## src/rtl/hamming_pkg.sv

```systemverilog
// Shared constants, buffer state encoding and width helper for the Hamming
// result capture stage.
package hamming_pkg;

  localparam int CC_DEF     = 1600;
  localparam int W_DEF      = 11;
  localparam int THRESH_DEF = 800;

  typedef enum logic {
    BUF_EMPTY = 1'b0,
    BUF_FULL  = 1'b1
  } buf_state_e;

  // Smallest r with 2**r >= v; used for counter and distance widths.
  function automatic int clog2(input int v);
    int r;
    r = 0;
    for (int i = 0; i < 31; i++) begin
      if ((1 << r) < v) r++;
    end
    return r;
  endfunction

endpackage

```

## src/rtl/hamming_frame_counter.sv

```systemverilog
// Counts consumed bits within a frame and flags the final bit of each frame.
module hamming_frame_counter
  import hamming_pkg::*;
#(
  parameter int CC = CC_DEF
) (
  input  logic clk,
  input  logic rst,
  input  logic bit_valid_i,
  output logic last_o
);

  localparam int CW = clog2(CC);
  localparam logic [CW-1:0] LAST_CNT = CW'(CC - 1);

  logic [CW-1:0] bit_cnt_q, bit_cnt_d;

  assign last_o = bit_valid_i && (bit_cnt_q == LAST_CNT);

  always_comb begin
    bit_cnt_d = bit_cnt_q;
    if (bit_valid_i) bit_cnt_d = last_o ? '0 : bit_cnt_q + CW'(1);
  end

  always_ff @(posedge clk) begin
    if (!rst) bit_cnt_q <= '0;
    else      bit_cnt_q <= bit_cnt_d;
  end

endmodule

```

## src/rtl/hamming_result_capture.sv

```systemverilog
// Captures the accumulator distance on the last bit of each frame into a
// one-entry valid/ready buffer with threshold match and sticky drop flag.
module hamming_result_capture
  import hamming_pkg::*;
#(
  parameter int CC     = CC_DEF,
  parameter int W      = W_DEF,
  parameter int THRESH = THRESH_DEF
) (
  input  logic         clk,
  input  logic         rst,
  input  logic         bit_valid,
  input  logic [W-1:0] acc_o,
  output logic         acc_clr,
  output logic         res_valid,
  input  logic         res_ready,
  output logic [W-1:0] res_dist,
  output logic         res_match,
  output logic         overflow,
  output logic [15:0]  frame_cnt
);

  if (W != clog2(CC + 1)) begin : g_w_check
    $error("hamming_result_capture: W must equal clog2(CC+1)");
  end

  localparam logic [W-1:0] THR = W'(THRESH);

  logic       last;
  buf_state_e state_q, state_d;
  logic       load, drop;
  logic [W-1:0] dist_q, dist_d;
  logic       match_q, match_d;
  logic       ovf_q, ovf_d;
  logic [15:0] fcnt_q, fcnt_d;

  hamming_frame_counter #(.CC(CC)) u_frame_cnt (
    .clk        (clk),
    .rst        (rst),
    .bit_valid_i(bit_valid),
    .last_o     (last)
  );

  // Combinational so the accumulator clears on the same edge we capture.
  assign acc_clr = last || !rst;

  always_ff @(posedge clk) begin
    if (!rst) begin
      state_q <= BUF_EMPTY;
      dist_q  <= '0;
      match_q <= 1'b0;
      ovf_q   <= 1'b0;
      fcnt_q  <= '0;
    end else begin
      state_q <= state_d;
      dist_q  <= dist_d;
      match_q <= match_d;
      ovf_q   <= ovf_d;
      fcnt_q  <= fcnt_d;
    end
  end

  always_comb begin
    state_d = state_q;
    unique case (state_q)
      BUF_EMPTY: if (last) state_d = BUF_FULL;
      BUF_FULL:  if (res_ready && !last) state_d = BUF_EMPTY;
      default:   state_d = BUF_EMPTY;
    endcase
  end

  // A full buffer only takes a new result when it is popped the same cycle.
  always_comb begin
    load    = last && ((state_q == BUF_EMPTY) || res_ready);
    drop    = last && (state_q == BUF_FULL) && !res_ready;
    dist_d  = load ? acc_o : dist_q;
    match_d = load ? (acc_o <= THR) : match_q;
    ovf_d   = ovf_q || drop;
    fcnt_d  = fcnt_q + 16'(last);
  end

  assign res_valid = (state_q == BUF_FULL);
  assign res_dist  = dist_q;
  assign res_match = match_q;
  assign overflow  = ovf_q;
  assign frame_cnt = fcnt_q;

endmodule

```

## config.mk

```make
export PLATFORM = asap7
export DESIGN_NAME = hamming_result_capture
export DESIGN_NICKNAME = d
export VERILOG_FILES = /design/src/rtl/hamming_pkg.sv /design/src/rtl/hamming_frame_counter.sv /design/src/rtl/hamming_result_capture.sv
export SDC_FILE = /design/constraint.sdc
export NUM_CORES = 1
export LEC_CHECK = 0
export CORE_MARGIN = 1
export CORE_UTILIZATION = 51
export CORNER = BC
export DETAILED_ROUTE_END_ITERATION = 8
export DONT_BUFFER_PORTS = 1
export PLACE_DENSITY = 0.77
export SETUP_SLACK_MARGIN = 2.0
export SLEW_MARGIN = 20
export SYNTH_ARGS = -nofsm -noshare
export SYNTH_HDL_FRONTEND = slang
export SYNTH_HIERARCHICAL = 1
export SYNTH_MINIMUM_KEEP_SIZE = 0
export SYNTH_SLANG_ARGS = --single-unit
```

## constraint.sdc

```tcl
# times in ps, capacitances in fF
create_clock -name clk -period 450 [get_ports clk]
set_input_delay 45 -clock clk [delete_from_list [all_inputs] [get_ports clk]]
set_output_delay 45 -clock clk [all_outputs]
set_load 2 [all_outputs]
```

## asap7_excerpts/config.mk

```make
# From asap7/config.mk (excerpt)
# A value set with ?= is a default, which the design's own settings replace.
export DONT_USE_CELLS          = *x1p*_ASAP7* *xp*_ASAP7*
export DONT_USE_CELLS          += SDF* ICG*
export MIN_ROUTING_LAYER       ?= M2
export MIN_CLK_ROUTING_LAYER   ?= M4
export MAX_ROUTING_LAYER       ?= M7
```

## asap7_excerpts/tech.lef

```lef
# From asap7/lef/asap7_tech_1x_201209.lef (excerpt)
LAYER M2
  TYPE ROUTING ;
  DIRECTION HORIZONTAL ;
  WIDTH 0.018 ;
  PITCH 0.045 0.036 ;
END M2
LAYER M3
  TYPE ROUTING ;
  DIRECTION VERTICAL ;
  PITCH 0.036 ;
  WIDTH 0.018 ;
END M3
LAYER M4
  TYPE ROUTING ;
  DIRECTION HORIZONTAL ;
  PITCH 0.048 ;
  WIDTH 0.024 ;
END M4
LAYER M5
  TYPE ROUTING ;
  DIRECTION VERTICAL ;
  PITCH 0.048 ;
  WIDTH 0.024 ;
END M5
LAYER M6
  TYPE ROUTING ;
  DIRECTION HORIZONTAL ;
  PITCH 0.064 ;
  WIDTH 0.032 ;
END M6
LAYER M7
  TYPE ROUTING ;
  DIRECTION VERTICAL ;
  PITCH 0.064 ;
  WIDTH 0.032 ;
  TYPE ROUTING ;
  DIRECTION VERTICAL ;
END M7
# From asap7/lef/asap7sc7p5t_28_R_1x_220121a.lef (excerpt)
SITE asap7sc7p5t
  CLASS CORE ;
  SIZE 0.054 BY 0.270 ;
END asap7sc7p5t
```

## asap7_excerpts/setRC.tcl

```tcl
# From asap7/setRC.tcl (excerpt)
# Resistance in kohm and capacitance in fF, per um of wire. Final timing uses extracted values instead.
set_layer_rc -layer M2 -resistance 4.62311E-02 -capacitance 1.84542E-01
set_layer_rc -layer M3 -resistance 3.63251E-02 -capacitance 1.53955E-01
set_layer_rc -layer M4 -resistance 2.03083E-02 -capacitance 1.89434E-01
set_layer_rc -layer M5 -resistance 1.93005E-02 -capacitance 1.71593E-01
set_layer_rc -layer M6 -resistance 1.18619E-02 -capacitance 1.76146E-01
set_layer_rc -layer M7 -resistance 1.25311E-02 -capacitance 1.47030E-01
set_wire_rc -signal -resistance 3.23151E-02 -capacitance 1.73323E-01
set_wire_rc -clock -resistance 5.13971E-02 -capacitance 1.44549E-01
```

## asap7_excerpts/cells.lib

```liberty
/* Parts of the Liberty data used for synthesis and timing (excerpt, values as in the source).
   Cells: for some kinds of gate, the type with the most total area after synthesis of the first
   run. Some cells of the worst setup path after synthesis of the first run are included. Delay
   tables are given for some arcs of that path. All files have the units and conditions of the
   first. Other cells, attributes and tables are omitted. */
/* asap7/lib/NLDM/asap7sc7p5t_AO_RVT_FF_nldm_211120.lib.gz */
library (asap7sc7p5t_AO_RVT_FF_nldm_211120) {
  delay_model : table_lookup;
  capacitive_load_unit (1,ff);
  leakage_power_unit : "1pW";
  time_unit : "1ps";
  voltage_unit : "1V";
  input_threshold_pct_fall : 50;
  input_threshold_pct_rise : 50;
  nom_temperature : 0;
  nom_voltage : 0.77;
  output_threshold_pct_fall : 50;
  output_threshold_pct_rise : 50;
  slew_lower_threshold_pct_fall : 10;
  slew_lower_threshold_pct_rise : 10;
  slew_upper_threshold_pct_fall : 90;
  slew_upper_threshold_pct_rise : 90;
  operating_conditions (PVT_0P77V_0C) {
    process : 1;
    temperature : 0;
    voltage : 0.77;
  }
  lu_table_template (delay_template_7x7_x1) {
    variable_1 : input_net_transition;
    variable_2 : total_output_net_capacitance;
  }
  cell (AO21x2_ASAP7_75t_R) {
    area : 0.10206;
    pin (Y) {
      direction : output;
      function : "(A1 * A2) + (B)";
      timing () {
        related_pin : "A1";
        timing_sense : positive_unate;
        timing_type : combinational;
        cell_fall (delay_template_7x7_x1) {
          index_1 ("5, 10, 20, 40, 80, 160, 320");
          index_2 ("1.44, 2.88, 5.76, 11.52, 23.04, 46.08, 92.16");
          values ( \
            "17.4642, 19.9547, 24.0612, 31.2954, 44.8881, 71.6422, 124.978", \
            "18.8676, 21.3542, 25.482, 32.7247, 46.3245, 73.0782, 126.416", \
            "22.0523, 24.496, 28.6071, 35.6786, 49.2784, 76.0168, 129.349", \
            "27.2385, 29.7824, 33.9619, 41.2392, 54.9537, 81.4505, 134.983", \
            "34.4954, 37.1322, 41.4537, 48.817, 62.4868, 89.2844, 142.636", \
            "44.6912, 47.6139, 52.1209, 59.649, 73.3879, 100.202, 153.628", \
            "60.3212, 63.6325, 68.6304, 76.3654, 90.4122, 117.071, 170.518" \
          );
        }
      }
    }
    pin (A1) {
      direction : input;
      capacitance : 0.619635;
    }
    pin (A2) {
      direction : input;
      capacitance : 0.635558;
    }
    pin (B) {
      direction : input;
      capacitance : 0.635811;
    }
  }
}
/* asap7/lib/NLDM/asap7sc7p5t_INVBUF_RVT_FF_nldm_220122.lib.gz */
library (asap7sc7p5t_INVBUF_RVT_FF_nldm_211120) {
  lu_table_template (delay_template_7x7_x1) {
    variable_1 : input_net_transition;
    variable_2 : total_output_net_capacitance;
  }
  cell (INVx1_ASAP7_75t_R) {
    area : 0.04374;
    leakage_power () {
      value : 32.6162;
    }
    pin (Y) {
      direction : output;
      function : "!A";
    }
    pin (A) {
      direction : input;
      capacitance : 0.683716;
    }
  }
  cell (INVx2_ASAP7_75t_R) {
    area : 0.05832;
    pin (Y) {
      direction : output;
      function : "!A";
      timing () {
        related_pin : "A";
        timing_sense : negative_unate;
        timing_type : combinational;
        cell_fall (delay_template_7x7_x1) {
          index_1 ("5, 10, 20, 40, 80, 160, 320");
          index_2 ("1.44, 2.88, 5.76, 11.52, 23.04, 46.08, 92.16");
          values ( \
            "4.47426, 6.20442, 9.5891, 16.3103, 29.6125, 56.3383, 109.688", \
            "5.5889, 7.70026, 11.1566, 17.8942, 31.1912, 57.9566, 111.218", \
            "7.02784, 9.84565, 14.151, 21.0103, 34.3626, 60.9401, 114.352", \
            "8.81972, 12.6278, 18.3764, 26.9845, 40.8532, 67.3162, 120.692", \
            "10.8972, 15.9492, 23.5895, 35.3561, 52.8341, 80.2448, 133.61", \
            "13.0908, 19.7824, 30.0078, 45.5245, 69.041, 104.484, 160.105", \
            "14.6247, 23.7224, 37.5652, 58.4144, 90.0868, 136.842, 207.862" \
          );
        }
      }
    }
    pin (A) {
      direction : input;
      capacitance : 1.32045;
    }
  }
}
/* asap7/lib/NLDM/asap7sc7p5t_OA_RVT_FF_nldm_211120.lib.gz */
library (asap7sc7p5t_OA_RVT_FF_nldm_211120) {
  cell (OA211x2_ASAP7_75t_R) {
    area : 0.11664;
    leakage_power () {
      value : 109.87;
    }
    pin (Y) {
      direction : output;
      function : "(A1 * B * C) + (A2 * B * C)";
    }
    pin (A1) {
      direction : input;
      capacitance : 0.541166;
    }
    pin (A2) {
      direction : input;
      capacitance : 0.570419;
    }
    pin (B) {
      direction : input;
      capacitance : 0.437017;
    }
    pin (C) {
      direction : input;
      capacitance : 0.447261;
    }
  }
}
/* asap7/lib/NLDM/asap7sc7p5t_SIMPLE_RVT_FF_nldm_211120.lib.gz */
library (asap7sc7p5t_SIMPLE_RVT_FF_nldm_250407) {
  lu_table_template (delay_template_7x7) {
    variable_1 : input_net_transition;
    variable_2 : total_output_net_capacitance;
  }
  cell (AND3x1_ASAP7_75t_R) {
    area : 0.08748;
    cell_leakage_power : 64.4823;
    leakage_power () {
      value : 64.4823;
    }
    pin (Y) {
      direction : output;
      function : "(A * B * C)";
    }
    pin (A) {
      direction : input;
      capacitance : 0.653322;
    }
    pin (B) {
      direction : input;
      capacitance : 0.612447;
    }
    pin (C) {
      direction : input;
      capacitance : 0.645417;
    }
  }
  cell (OR4x1_ASAP7_75t_R) {
    area : 0.10206;
    cell_leakage_power : 68.2901;
    leakage_power () {
      value : 68.2901;
    }
    pin (Y) {
      direction : output;
      function : "(A) + (B) + (C) + (D)";
    }
    pin (A) {
      direction : input;
      capacitance : 0.65693;
    }
    pin (B) {
      direction : input;
      capacitance : 0.613645;
    }
    pin (C) {
      direction : input;
      capacitance : 0.612334;
    }
    pin (D) {
      direction : input;
      capacitance : 0.630443;
    }
  }
  cell (OR5x1_ASAP7_75t_R) {
    area : 0.11664;
    pin (Y) {
      direction : output;
      function : "(A) + (B) + (C) + (D) + (E)";
      timing () {
        related_pin : "E";
        timing_sense : positive_unate;
        timing_type : combinational;
        cell_fall (delay_template_7x7) {
          index_1 ("5, 10, 20, 40, 80, 160, 320");
          index_2 ("0.72, 1.44, 2.88, 5.76, 11.52, 23.04, 46.08");
          values ( \
            "31.5083, 34.6834, 39.835, 48.3359, 63.0679, 90.3514, 143.77", \
            "32.3439, 35.5111, 40.6736, 49.1681, 63.9006, 91.1815, 144.6", \
            "33.7983, 36.968, 42.1233, 50.6051, 65.3382, 92.6386, 146.06", \
            "36.176, 39.3605, 44.5211, 53.0345, 67.7755, 95.0875, 148.482", \
            "39.1863, 42.4702, 47.7857, 56.4203, 71.3412, 98.781, 152.188", \
            "43.464, 46.8916, 52.3713, 61.2829, 76.4368, 104.05, 157.606", \
            "50.9656, 54.6716, 60.5459, 69.905, 85.5438, 113.487, 167.243" \
          );
        }
      }
    }
    pin (A) {
      direction : input;
      capacitance : 0.56734;
    }
    pin (B) {
      direction : input;
      capacitance : 0.522478;
    }
    pin (C) {
      direction : input;
      capacitance : 0.520474;
    }
    pin (D) {
      direction : input;
      capacitance : 0.52088;
    }
    pin (E) {
      direction : input;
      capacitance : 0.561649;
    }
  }
}
/* asap7/lib/NLDM/asap7sc7p5t_SEQ_RVT_FF_nldm_220123.lib */
library (asap7sc7p5t_SEQ_RVT_FF_nldm_220123) {
  cell (DFFHQNx1_ASAP7_75t_R) {
    area : 0.2916;
    leakage_power () {
      value : 150.698;
    }
    pin (QN) {
      direction : output;
      function : "IQN";
    }
    pin (CLK) {
      direction : input;
      capacitance : 0.52201;
    }
    pin (D) {
      direction : input;
      capacitance : 0.62135;
    }
    ff (IQN,IQNN) {
      clocked_on : "CLK";
      next_state : "!D";
    }
  }
}
```

Use of the excerpt's cells after synthesis of the first run --
Cells by type:
- DFFHQNx1 | number 41, area 11.956 sq um
- INVx1 | number 44, area 1.925 sq um
- OA211x2 | number 16, area 1.866 sq um
- OR4x1 | number 16, area 1.633 sq um
- AND3x1 | number 16, area 1.400 sq um
- AO21x2 | number 3, area 0.306 sq um
- OR5x1 | number 2, area 0.233 sq um
- INVx2 | number 1, area 0.058 sq um
- types not in the excerpt (18) | number 105, area 10.643 sq um
- total | number 244, area 30.020 sq um

Slew, load and delay along the worst setup path after synthesis of the first run --
OpenSTA, ideal clock, no wires.
Start of the path: path kind reg-to-reg, clock arrival at the launching flip-flop 0.0 ps
Arc by arc:
- DFFHQNx1 | timing arc CLK->QN, transitions rise->fall, input transition 0.0 ps, fanout 1, load 1.33 fF, arc delay 33.7 ps, output arrival 33.7 ps
- BUFx6f | timing arc A->Y, transitions fall->fall, input transition 16.7 ps, fanout 7, load 5.87 fF, arc delay 17.1 ps, output arrival 50.8 ps
- OR4x1 | timing arc A->Y, transitions fall->fall, input transition 8.6 ps, fanout 1, load 0.56 fF, arc delay 21.8 ps, output arrival 72.6 ps
- OR5x1 | timing arc E->Y, transitions fall->fall, input transition 9.4 ps, fanout 3, load 2.70 fF, arc delay 39.9 ps, output arrival 112.6 ps
- INVx1 | timing arc A->Y, transitions fall->rise, input transition 21.9 ps, fanout 1, load 0.56 fF, arc delay 8.3 ps, output arrival 120.9 ps
- AND5x1 | timing arc E->Y, transitions rise->rise, input transition 9.7 ps, fanout 1, load 0.69 fF, arc delay 29.9 ps, output arrival 150.7 ps
- BUFx3 | timing arc A->Y, transitions rise->rise, input transition 12.5 ps, fanout 8, load 6.81 fF, arc delay 19.3 ps, output arrival 170.0 ps
- INVx2 | timing arc A->Y, transitions rise->fall, input transition 16.8 ps, fanout 5, load 3.33 fF, arc delay 9.8 ps, output arrival 179.8 ps
- OR4x1 | timing arc B->Y, transitions fall->fall, input transition 12.0 ps, fanout 2, load 1.98 fF, arc delay 29.7 ps, output arrival 209.6 ps
- BUFx6f | timing arc A->Y, transitions fall->fall, input transition 16.4 ps, fanout 10, load 7.18 fF, arc delay 17.6 ps, output arrival 227.2 ps
- OR4x1 | timing arc D->Y, transitions fall->fall, input transition 9.7 ps, fanout 1, load 0.61 fF, arc delay 25.8 ps, output arrival 253.0 ps
- AO21x2 | timing arc A1->Y, transitions fall->fall, input transition 9.7 ps, fanout 1, load 0.62 fF, arc delay 17.4 ps, output arrival 270.4 ps
End of the path: data arrival time 270.4 ps, required time 443.0 ps, path slack 172.6 ps

==> impl_metrics.csv, run 1 <==
group,metric,value,unit
logic_synthesis,synth_xor_area_share,2.67,%
layout,stdcell_count,295,
placed_design,gp_congestion,0.527,
power,power_switching,50.8,uW
layout,multi_input_area,14.8,um2
logic_synthesis,synthesis.instances,244,
clock_tree,clock_tree.root_cell,"BUFx2",
clock_tree,cts_max_level,2,
critical_path,r2r_cells,8,
critical_path,cpPeakStageDelay,58,ps
critical_path,rrSetupSlack,136,ps
critical_path,cpMaxStageDelayCell,"DFFHQNx1",
worst_hold_path,hold_start,"rst",
logic_synthesis,syn-num-nets,259,
critical_path,cp_cell_sequence,"OR4x1, OR5x1, INVx1, AND5x1, OAI21x1, INVx1, AND3x1, AO32x1",
placed_design,dp_hpwl,367,um
detailed_routing,drt_iter0_drc,59,
grt,grt_max_degree,52,
sta,tightestPinTransition,63.5,ps
sta,setup_viol,0,
logic_synthesis,synth_top_cell_by_area,"DFFHQNx1",
critical_path,critPathLaunch,"u_frame_cnt/bit_cnt_q[3]$_SDFFE_PN0P_",
logic_synthesis,synth_compound_area_share,15.4,%
power,seq_power_share,52.1,%
floorplan,core_area,57.6,um2
critical_path,r2r-start,"u_frame_cnt/bit_cnt_q[3]$_SDFFE_PN0P_",
floorplan,dieHeight,9.67,um
logic_synthesis,synthTopCellsByCount,"INVx1 (44), DFFHQNx1 (41), AND3x1 (16), OA211x2 (16), OR4x1 (16)",
sta,hold_violations,0,
critical_path,crit_family,"simple AND/OR/NAND/NOR gates",
placed_design,placed_cells,286,
logic_synthesis,synth-seq-area-share,39.8,%
logic_synthesis,synth_comb_area_leader,"simple AND/OR/NAND/NOR gates",
layout,antenna_cells,0,
detailed_routing,drt-wirelength-per-cell,1.73,um
power,switching_share,19.1,%
clock_tree,numCtsBuffers,5,
floorplan,start_util,52.2,%
layout,drive_above_1_share,28.0,%
sta,fin_hold_ws,3.65,ps
floorplan,die_area,93.5,um2
grt,track_usage,6.87,%
power,total_power,266,uW
detailed_routing,routed_via_density,6.65,
power,intPower,215,uW
sta,setup_ws,136,ps
logic_synthesis,ys_top_cells_by_area,"DFFHQNx1 (40%), INVx1 (6.4%), OA211x2 (6.2%), OR4x1 (5.4%), AND3x1 (4.7%)",
logic_synthesis,synth_warnings,33,
detailed_routing,dr.pass1.iters,2,
detailed_routing,vias,1962,
logic_synthesis,async_flop_share,0,%
logic_synthesis,synth-simple-area-share,31.1,%
grt,grt_pass1_wl,811,um
floorplan,ios,46,
power,clkPwrFrac,46.2,%
status,status,"complete, no violations",
placed_design,pre_cts_slack,138,ps
detailed_routing,drt_wl_total,509,um
power,powerDensity,8390,nW/um2
sta,fin_skew,3.39,ps
layout,fillers,318,
placed_design,port_buffers,0,
sta,relSlewSlack,80.2,%
clock_tree,cts_tree,"built",
power,irDropWorstVdd,2.00,mV
sta,period_share,69.7,%
sta,rsz0062_at_grt,"false",
critical_path,r2r-end,"res_match$_SDFFE_PN0P_",
critical_path,crit_end,"res_match$_SDFFE_PN0P_",
floorplan,fp.dieW,9.67,um
sta,fmax,3190,MHz
logic_synthesis,synth.distinct_cells,26,
critical_path,worstSetupPathType,"reg2reg",
logic_synthesis,avgSynthCellArea,0.123,um2
floorplan,rows,28,
run,cap_violations,0,
critical_path,startpoint_type,"register",
power,leakage,20.0,nW
worst_hold_path,worstHoldPathCells,1,
logic_synthesis,ys_seq_elements,41,
detailed_routing,drcViolationCount,0,
clock_tree,clockBufferDepth,2,
sta,setup_tns,0,ps
clock_tree,clk_pin_slew,30,ps
clock_tree,cts_num_sinks,41,
critical_path,cp_common_cell,"INVx1",
critical_path,cp_max_fo,14,
layout,syn_to_final_growth,5.49,%
power,power_frac_comb,1.7,%
sta,final-max-slew-violation-count,0,
logic_synthesis,yosys.area_share.adder,0,%
detailed_routing,ant_nets,0,
layout,nets,253,
logic_synthesis,ys.flop_type,"DFFHQNx1",
critical_path,worstSetupEndpointType,"register",
logic_synthesis,yosysTopAreaCellShare,39.8,%
logic_synthesis,yosysMostFrequentCell,"INVx1",
grt,grt_pass1_vias,1786,
critical_path,cp_num_buf_inv,2,
layout,seq_area,12.0,um2
critical_path,crit_cells,8,
critical_path,crit_required,482,ps
worst_hold_path,min_path_type,"in2reg",
clock_tree,clock_latency,40,ps
grt,gr-total-overflow,0,
critical_path,arrival,346,ps
sta,finalCriticalPeriod,314,ps
logic_synthesis,synth_area,30.0,um2
==> routing by layer <==
layer	GRT usage (%)	part of all wire (%)	up-vias	routed length (um)
M5	2.63	6.7	0	34
M7	0	0	-	0
M6	0	0	0	0
M1	-	-	806	-
M2	15.2	38	996	192
M4	3.78	12	32	62
M3	12.3	43	128	220
==> layout make-up <==
| class | count | area share (%) |
|---|---|---|
| Inverter | 45 | 6.26 |
| Multi-Input combinational cell | 144 | 46.6 |
| Timing Repair Buffer | 1 | 0.230 |
| Sequential cell | 41 | 37.8 |
| Tap cell | 56 | 5.16 |
| Clock buffer | 8 | 4.01 |
==> timing repair <==
| action | CTS | global route |
|---|---|---|
| setup buffers | 0 | 0 |
| endpoints found under the hold margin | 0 | 2 |
| hold buffers | 0 | 1 |
| gates resized for setup | 0 | 0 |
==> power by group through the flow <==
stage / clock [mW] / sequential, mW / combinational [mW]
3_3_place_gp: 0 / 0.144 / 0.00425
4_1_cts: 0.124 / 0.138 / 0.00430
2_1_floorplan: 0 / 0.144 / 0.00665
3_5_place_dp: 0 / 0.144 / 0.00427
6_report: 0.123 / 0.138 / 0.00453
5_1_grt: 0.128 / 0.139 / 0.00473
==> flip-flops by register name, summed over array words and instances (netlist names) <==
register               cells
frame_cnt                 16
overflow                   1
res_dist                  11
res_match                  1
res_valid                  1
u_frame_cnt/bit_cnt_q     11
==> cell usage in the layout (no fill, tap or decap), drive strengths merged <==
cell type,count
INV,45
DFFHQN,41
OR4,16
AND3,16
OA211,16
OR2,15
AO21,13
AND2,12
OR3,11
NAND2,9
NOR2,9
BUF,9
XNOR2,5
AND5,5
OAI21,4
NOR3,3
OA21,3
OR5,2
AO31,2
AND4,1
AO32,1
OA31,1
==> cell families (layout without fill, tap and decap cells) <==
logic type	count (synthesis)	count (layout)
AO/OA/AOI/OAI	40	40
flip-flops	41	41
buffers and inverters	59	54
AND/OR/NAND/NOR	99	99
XOR/XNOR	5	5
==> how the worst min path moves through the flow <==
stage	end	slack [ps]
2_1_floorplan	frame_cnt[12]$_SDFF_PN0_	48
3_3_place_gp	u_frame_cnt/bit_cnt_q[4]$_SDFFE_PN0P_	47
3_5_place_dp	u_frame_cnt/bit_cnt_q[6]$_SDFFE_PN0P_	48
4_1_cts	u_frame_cnt/bit_cnt_q[6]$_SDFFE_PN0P_	2
5_1_grt	u_frame_cnt/bit_cnt_q[1]$_SDFFE_PN0P_	1
6_report	u_frame_cnt/bit_cnt_q[1]$_SDFFE_PN0P_	4
==> stage by stage <==
stage	cell area (um2)	util, %
final	31.7	55.0
after global routing	31.7	55.0
after CTS	31.6	54.9
after detailed placement	30.3	52.7
after global placement	30.3	52.7
after floorplan	30.0	-
Power figures use the tool's default switching activity.
==> run 2: changes to the inputs <==
--- a/config.mk
+++ b/config.mk
@@ -10,7 +10,7 @@
 export CORNER = BC
 export DETAILED_ROUTE_END_ITERATION = 8
 export DONT_BUFFER_PORTS = 1
-export PLACE_DENSITY = 0.77
+export PLACE_DENSITY = 0.79
 export SETUP_SLACK_MARGIN = 2.0
 export SLEW_MARGIN = 20
 export SYNTH_ARGS = -nofsm -noshare
==> constraint.sdc (replaced) <==
# times in ps, capacitances in fF
create_clock -name clk -period 285 [get_ports clk]
set_input_delay 28.5 -clock clk [delete_from_list [all_inputs] [get_ports clk]]
set_output_delay 28.5 -clock clk [all_outputs]
set_load 2 [all_outputs]
==> run 2 against run 1 <==
Net effect:
- die area unchanged
- register-to-register slack worse by 120 ps
- wire length up 2.4%
- clock skew up 0.76 ps
- design area up 1.2%
- worst hold slack worse by 2.0 ps
- cell count up 3.7%
- maximum frequency up 16%
- power up 32%
- sequential power up 58%
- clock power about the same
- sequential share of layout area down 0.46 points
- highest routed layer unchanged
==> impl_metrics.csv, run 2 (synthesis results as in run 1) <==
group,metric,value,unit
critical_path,cp_cell_sequence,"OR4x1, OR5x1, INVx1, AND5x1, INVx2, OR4x1, OR4x1, AO21x1",
detailed_routing,drt_iter0_drc,71,
sta,fmax,3700,MHz
critical_path,startpoint_type,"register",
critical_path,cp_max_fo,11,
power,irDropWorstVdd,3.33,mV
critical_path,arrival,311,ps
status,status,"complete, no violations",
critical_path,worstSetupEndpointType,"register",
run,cap_violations,0,
sta,period_share,94.9,%
worst_hold_path,hold_path_end,"res_match$_SDFFE_PN0P_",
layout,antenna_cells,0,
clock_tree,clk_pin_slew,27,ps
clock_tree,cts_tree,"built",
layout,syn_to_final_growth,6.80,%
sta,finalCriticalPeriod,270,ps
placed_design,port_buffers,0,
layout,final_common_cell,"INVx1",
layout,drive_above_1_share,31.2,%
detailed_routing,drcViolationCount,0,
critical_path,rrSetupSlack,15,ps
detailed_routing,drt_wl_total,521,um
sta,fin_skew,4.15,ps
worst_hold_path,hold_start,"acc_o[10]",
detailed_routing,dr.pass1.iters,4,
detailed_routing,ant_nets,0,
clock_tree,cts_num_sinks,41,
grt,grt_pass1_wl,825,um
critical_path,cp_common_cell,"OR4x1",
sta,final-max-slew-violation-count,0,
critical_path,crit_required,326,ps
detailed_routing,routed_via_density,6.69,
sta,hold_violations,0,
clock_tree,clock_tree.root_cell,"BUFx2",
floorplan,die_area,93.5,um2
floorplan,fp.dieW,9.67,um
placed_design,gp_congestion,0.523,
grt,grt_max_degree,29,
placed_design,dp_hpwl,364,um
power,leakage,20.7,nW
detailed_routing,drt-wirelength-per-cell,1.70,um
sta,fin_hold_ws,1.67,ps
floorplan,dieHeight,9.67,um
layout,nets,265,
layout,multi_input_area,14.8,um2
critical_path,cpPeakStageDelay,49,ps
clock_tree,cts_max_level,2,
clock_tree,clock_latency,40,ps
worst_hold_path,worstHoldPathCells,3,
sta,tightestPinTransition,62.5,ps
floorplan,core_area,57.6,um2
clock_tree,clockBufferDepth,2,
floorplan,start_util,52.2,%
sta,setup_tns,0,ps
power,powerDensity,10900,nW/um2
critical_path,r2r-end,"frame_cnt[13]$_SDFF_PN0_",
critical_path,cpMaxStageDelayCell,"OR4x1",
layout,layout.cells.most_common_list,"INVx1 (44), DFFHQNx1 (41), OR4x1 (16), AND3x1 (16), OA211x2 (16)",
grt,track_usage,7.08,%
critical_path,r2r-start,"u_frame_cnt/bit_cnt_q[5]$_SDFFE_PN0P_",
sta,rsz0062_at_grt,"false",
floorplan,rows,28,
layout,fillers,301,
layout,largest_reg_flops,16,
clock_tree,numCtsBuffers,5,
sta,setup_viol,0,
sta,relSlewSlack,80.5,%
grt,grt_pass1_vias,1867,
critical_path,r2r_cells,8,
critical_path,worstSetupPathType,"reg2reg",
grt,gr-total-overflow,0,
layout,seq_area,12.0,um2
floorplan,ios,46,
detailed_routing,vias,2047,
worst_hold_path,min_path_type,"in2reg",
clock_tree,post-cts-setup-buffers,0,
## run 2: metal layers
layer	track usage, %	vias to the layer above	part of all wire [%]	wire (um)
M1	-	829	-	-
M2	15.7	1066	39	201
M7	0	-	0	0
M4	2.70	31	11	59
M3	13.5	121	44	230
M6	0	0	0	0
M5	2.72	0	5.6	29
## run 2: worst max path at each step
stage                                               start  slack (ps)                       end  cells after the start
floorplan           u_frame_cnt/bit_cnt_q[3]$_SDFFE_PN0P_           8   frame_cnt[9]$_SDFF_PN0_                     11
global placement    u_frame_cnt/bit_cnt_q[5]$_SDFFE_PN0P_          17  frame_cnt[13]$_SDFF_PN0_                      8
detailed placement  u_frame_cnt/bit_cnt_q[5]$_SDFFE_PN0P_          14  frame_cnt[13]$_SDFF_PN0_                      8
CTS                 u_frame_cnt/bit_cnt_q[5]$_SDFFE_PN0P_          15                   acc_clr                      7
global route        u_frame_cnt/bit_cnt_q[5]$_SDFFE_PN0P_           7   frame_cnt[9]$_SDFF_PN0_                      8
finish              u_frame_cnt/bit_cnt_q[5]$_SDFFE_PN0P_          15  frame_cnt[13]$_SDFF_PN0_                      8
## run 2: through the flow
step / setup slack [ps] / power (mW) / cells / utilization, % / area [um2]
final: 14.5 / 0.350 / 306 / 55.7 / 32.1
after global routing: 6.84 / 0.358 / 306 / 55.7 / 32.1
after CTS: 14.6 / 0.352 / 306 / 55.7 / 32.1
after detailed placement: 14.3 / 0.234 / 294 / 53.9 / 31.0
after global placement: 16.7 / 0.234 / 294 / 53.9 / 31.0
after floorplan: 7.57 / 0.237 / 244 / - / 30.0
## run 2: layout make-up
class / instances / share of cell area (%)
multi-input cells: 144 / 46.0
clock buffers: 6 / 1.86
well taps: 56 / 5.09
clock inverters: 1 / 0.227
inverters: 45 / 6.18
flip-flops and latches: 41 / 37.3
repair buffers: 13 / 3.32
## run 2: worst max-delay path, delay by kind of cell (launching register included)
kind,cells,cell delay [ps]
buf+inv,2,17
flops,1,46
compound gates,1,16
simple gates,5,191
## run 2: repair_timing
item,in CTS,in global routing
hold endpoints to repair,22,0
resized for setup,0,0
hold buffers,5,0
## run 2: report_power, final
part | total [mW] | switching, mW | leakage, nW | internal [mW]
Combinational | 0.0106 | 0.00516 | 13.4 | 0.00548
Clock | 0.122 | 0.0720 | 0.495 | 0.0496
Sequential | 0.218 | 0.00152 | 6.76 | 0.217
==> run 3: changes to the inputs <==
--- a/config.mk
+++ b/config.mk
@@ -5,12 +5,13 @@
 export SDC_FILE = /design/constraint.sdc
 export NUM_CORES = 1
 export LEC_CHECK = 0
+export CORE_ASPECT_RATIO = 0.5
 export CORE_MARGIN = 1
 export CORE_UTILIZATION = 51
 export CORNER = BC
 export DETAILED_ROUTE_END_ITERATION = 8
 export DONT_BUFFER_PORTS = 1
-export PLACE_DENSITY = 0.79
+export PLACE_DENSITY = 0.82
 export SETUP_SLACK_MARGIN = 2.0
 export SLEW_MARGIN = 20
 export SYNTH_ARGS = -nofsm -noshare
==> run 3 against run 2 <==
Net effect:
- critical path depth unchanged
- largest power group unchanged
- sequential power about the same
- worst setup slack improved by 0.76 ps
- global-route usage decreased by 0.41 points
- die area increased by 2.0%
- critical endpoint unchanged
- sequential cell count unchanged
- sequential share of layout area increased by 0.36 points
==> impl_metrics.csv, run 3 (synthesis results as in run 1) <==
group,metric,value,unit
critical_path,crit_end,"frame_cnt[13]$_SDFF_PN0_",
layout,syn_to_final_growth,5.78,%
critical_path,r2r-start,"u_frame_cnt/bit_cnt_q[5]$_SDFFE_PN0P_",
critical_path,rrSetupSlack,15,ps
sta,fmax,3710,MHz
power,power_frac_comb,2.6,%
clock_tree,cts_tree,"built",
sta,rsz0062_at_grt,"false",
placed_design,gp_congestion,0.518,
layout,multi_input_area,14.8,um2
layout,layout.cells.most_common_list,"INVx1 (44), DFFHQNx1 (41), OR4x1 (16), AND3x1 (16), OA211x2 (16)",
sta,hold_violations,0,
layout,drive_above_1_share,30.6,%
worst_hold_path,min_path_type,"in2reg",
floorplan,ios,46,
placed_design,dp_hpwl,366,um
floorplan,rows,19,
floorplan,die_area,95.4,um2
clock_tree,post-cts-setup-buffers,0,
critical_path,worstSetupEndpointType,"register",
critical_path,r2r_cells,8,
grt,grt_pass1_wl,847,um
power,total_power,399,uW
sta,tightestPinTransition,61.5,ps
sta,fin_hold_ws,1.83,ps
critical_path,worstSetupPathType,"reg2reg",
floorplan,core_area,55.4,um2
layout,nets,263,
sta,setup_viol,0,
power,powerDensity,12600,nW/um2
sta,finalCriticalPeriod,270,ps
critical_path,cp_max_fo,11,
clock_tree,cts_max_level,2,
detailed_routing,ant_nets,0,
layout,seq_area,12.0,um2
critical_path,crit_required,327,ps
sta,final-max-slew-violation-count,0,
sta,fin_skew,3.64,ps
power,clkPwrFrac,42.5,%
detailed_routing,vias,2046,
clock_tree,cts_num_sinks,41,
clock_tree,clk_pin_slew,18,ps
sta,period_share,94.6,%
detailed_routing,drt_iter0_drc,57,
layout,largest_reg_flops,16,
layout,fillers,266,
power,intPower,320,uW
clock_tree,clock_latency,43,ps
run,cap_violations,0,
detailed_routing,routed_via_density,7.15,
critical_path,arrival,311,ps
critical_path,r2r-end,"frame_cnt[13]$_SDFF_PN0_",
detailed_routing,drt-wirelength-per-cell,1.78,um
floorplan,fp.dieW,12.9,um
floorplan,start_util,54.2,%
layout,antenna_cells,0,
grt,gr-total-overflow,0,
detailed_routing,dr.pass1.iters,4,
sta,setup_tns,0,ps
clock_tree,clockBufferDepth,2,
power,seq_power_share,54.9,%
detailed_routing,drcViolationCount,0,
sta,relSlewSlack,80.8,%
floorplan,dieHeight,7.43,um
placed_design,port_buffers,0,
clock_tree,clock_tree.root_cell,"BUFx4",
grt,track_usage,6.67,%
status,status,"complete, no violations",
worst_hold_path,hold_start,"acc_o[0]",
clock_tree,numCtsBuffers,5,
grt,grt_max_degree,32,
power,irDropWorstVdd,5.76,mV
critical_path,critPathLaunch,"u_frame_cnt/bit_cnt_q[5]$_SDFFE_PN0P_",
grt,grt_pass1_vias,1907,
layout,final_common_cell,"INVx1",
power,leakage,20.8,nW
power,switching_share,19.8,%
power,power_switching,78.8,uW
critical_path,startpoint_type,"register",
detailed_routing,drt_wl_total,510,um
## run 3: cell count changes in the layout (fill, tap and decap cells not counted)
| cell | delta |
|---|---|
| BUFx3 | -2 |
| BUFx4f | +1 |
| BUFx24 | +1 |
| INVx3 | -1 |
| BUFx4 | +5 |
| BUFx12 | -1 |
| BUFx2 | -5 |
## run 3: per-stage QoR
step | setup WS (ps) | area [um2] | utilization [%] | instances
after global routing | 7.79 | 31.8 | 57.3 | 286
after detailed placement | 13.4 | 30.3 | 54.7 | 274
final | 15.3 | 31.8 | 57.3 | 286
after global placement | 16.5 | 30.3 | 54.7 | 274
after CTS | 16.1 | 31.8 | 57.3 | 286
after floorplan | 7.57 | 30.0 | - | 244
## run 3: final cells by class
cell class	count	share of cell area [%]
Timing Repair Buffer	11	2.80
Tap cell	38	3.49
Clock buffer	7	3.35
Multi-Input combinational cell	144	46.5
Inverter	45	6.24
Sequential cell	41	37.6
## run 3: metal layers
layer	global-route usage, %	wire [um]	part of all wire [%]	up-vias
M1	-	-	-	825
M2	14.3	192	38	1050
M3	12.3	233	46	126
M4	2.70	43	8.4	45
M5	3.65	41	8.0	0
M6	0	0	0	0
M7	0	0	0	-
## run 3: worst min-delay path by stage
stage                                                        to  slack [ps]  depth (start not counted)
after floorplan                       res_dist[10]$_SDFFE_PN0P_          40                          1
after global placement    u_frame_cnt/bit_cnt_q[1]$_SDFFE_PN0P_          32                          1
after detailed placement  u_frame_cnt/bit_cnt_q[2]$_SDFFE_PN0P_          32                          1
after CTS                                res_match$_SDFFE_PN0P_         0.8                          3
after global routing                     res_match$_SDFFE_PN0P_           1                          3
final                                    res_match$_SDFFE_PN0P_           2                          3
## run 3: repair_timing
item,in CTS,in global routing
hold buffers,5,0
resized for setup,0,0
endpoints found under the hold margin,22,0
## run 3: power groups by stage
stage | Combinational [mW] | Clock [mW] | Sequential, mW
after global placement | 0.00664 | 0 | 0.227
after CTS | 0.0103 | 0.170 | 0.219
after global routing | 0.0107 | 0.176 | 0.219
after detailed placement | 0.00678 | 0 | 0.227
final | 0.0103 | 0.169 | 0.219
after floorplan | 0.0105 | 0 | 0.227
## run 3: critical path, cell delays in order (launching register included)
cell,delay (ps)
DFFHQNx1,44
OR4x1,28
OR5x1,41
INVx1,9
AND5x1,36
INVx2,12
OR4x1,49
OR4x1,33
AO21x1,16
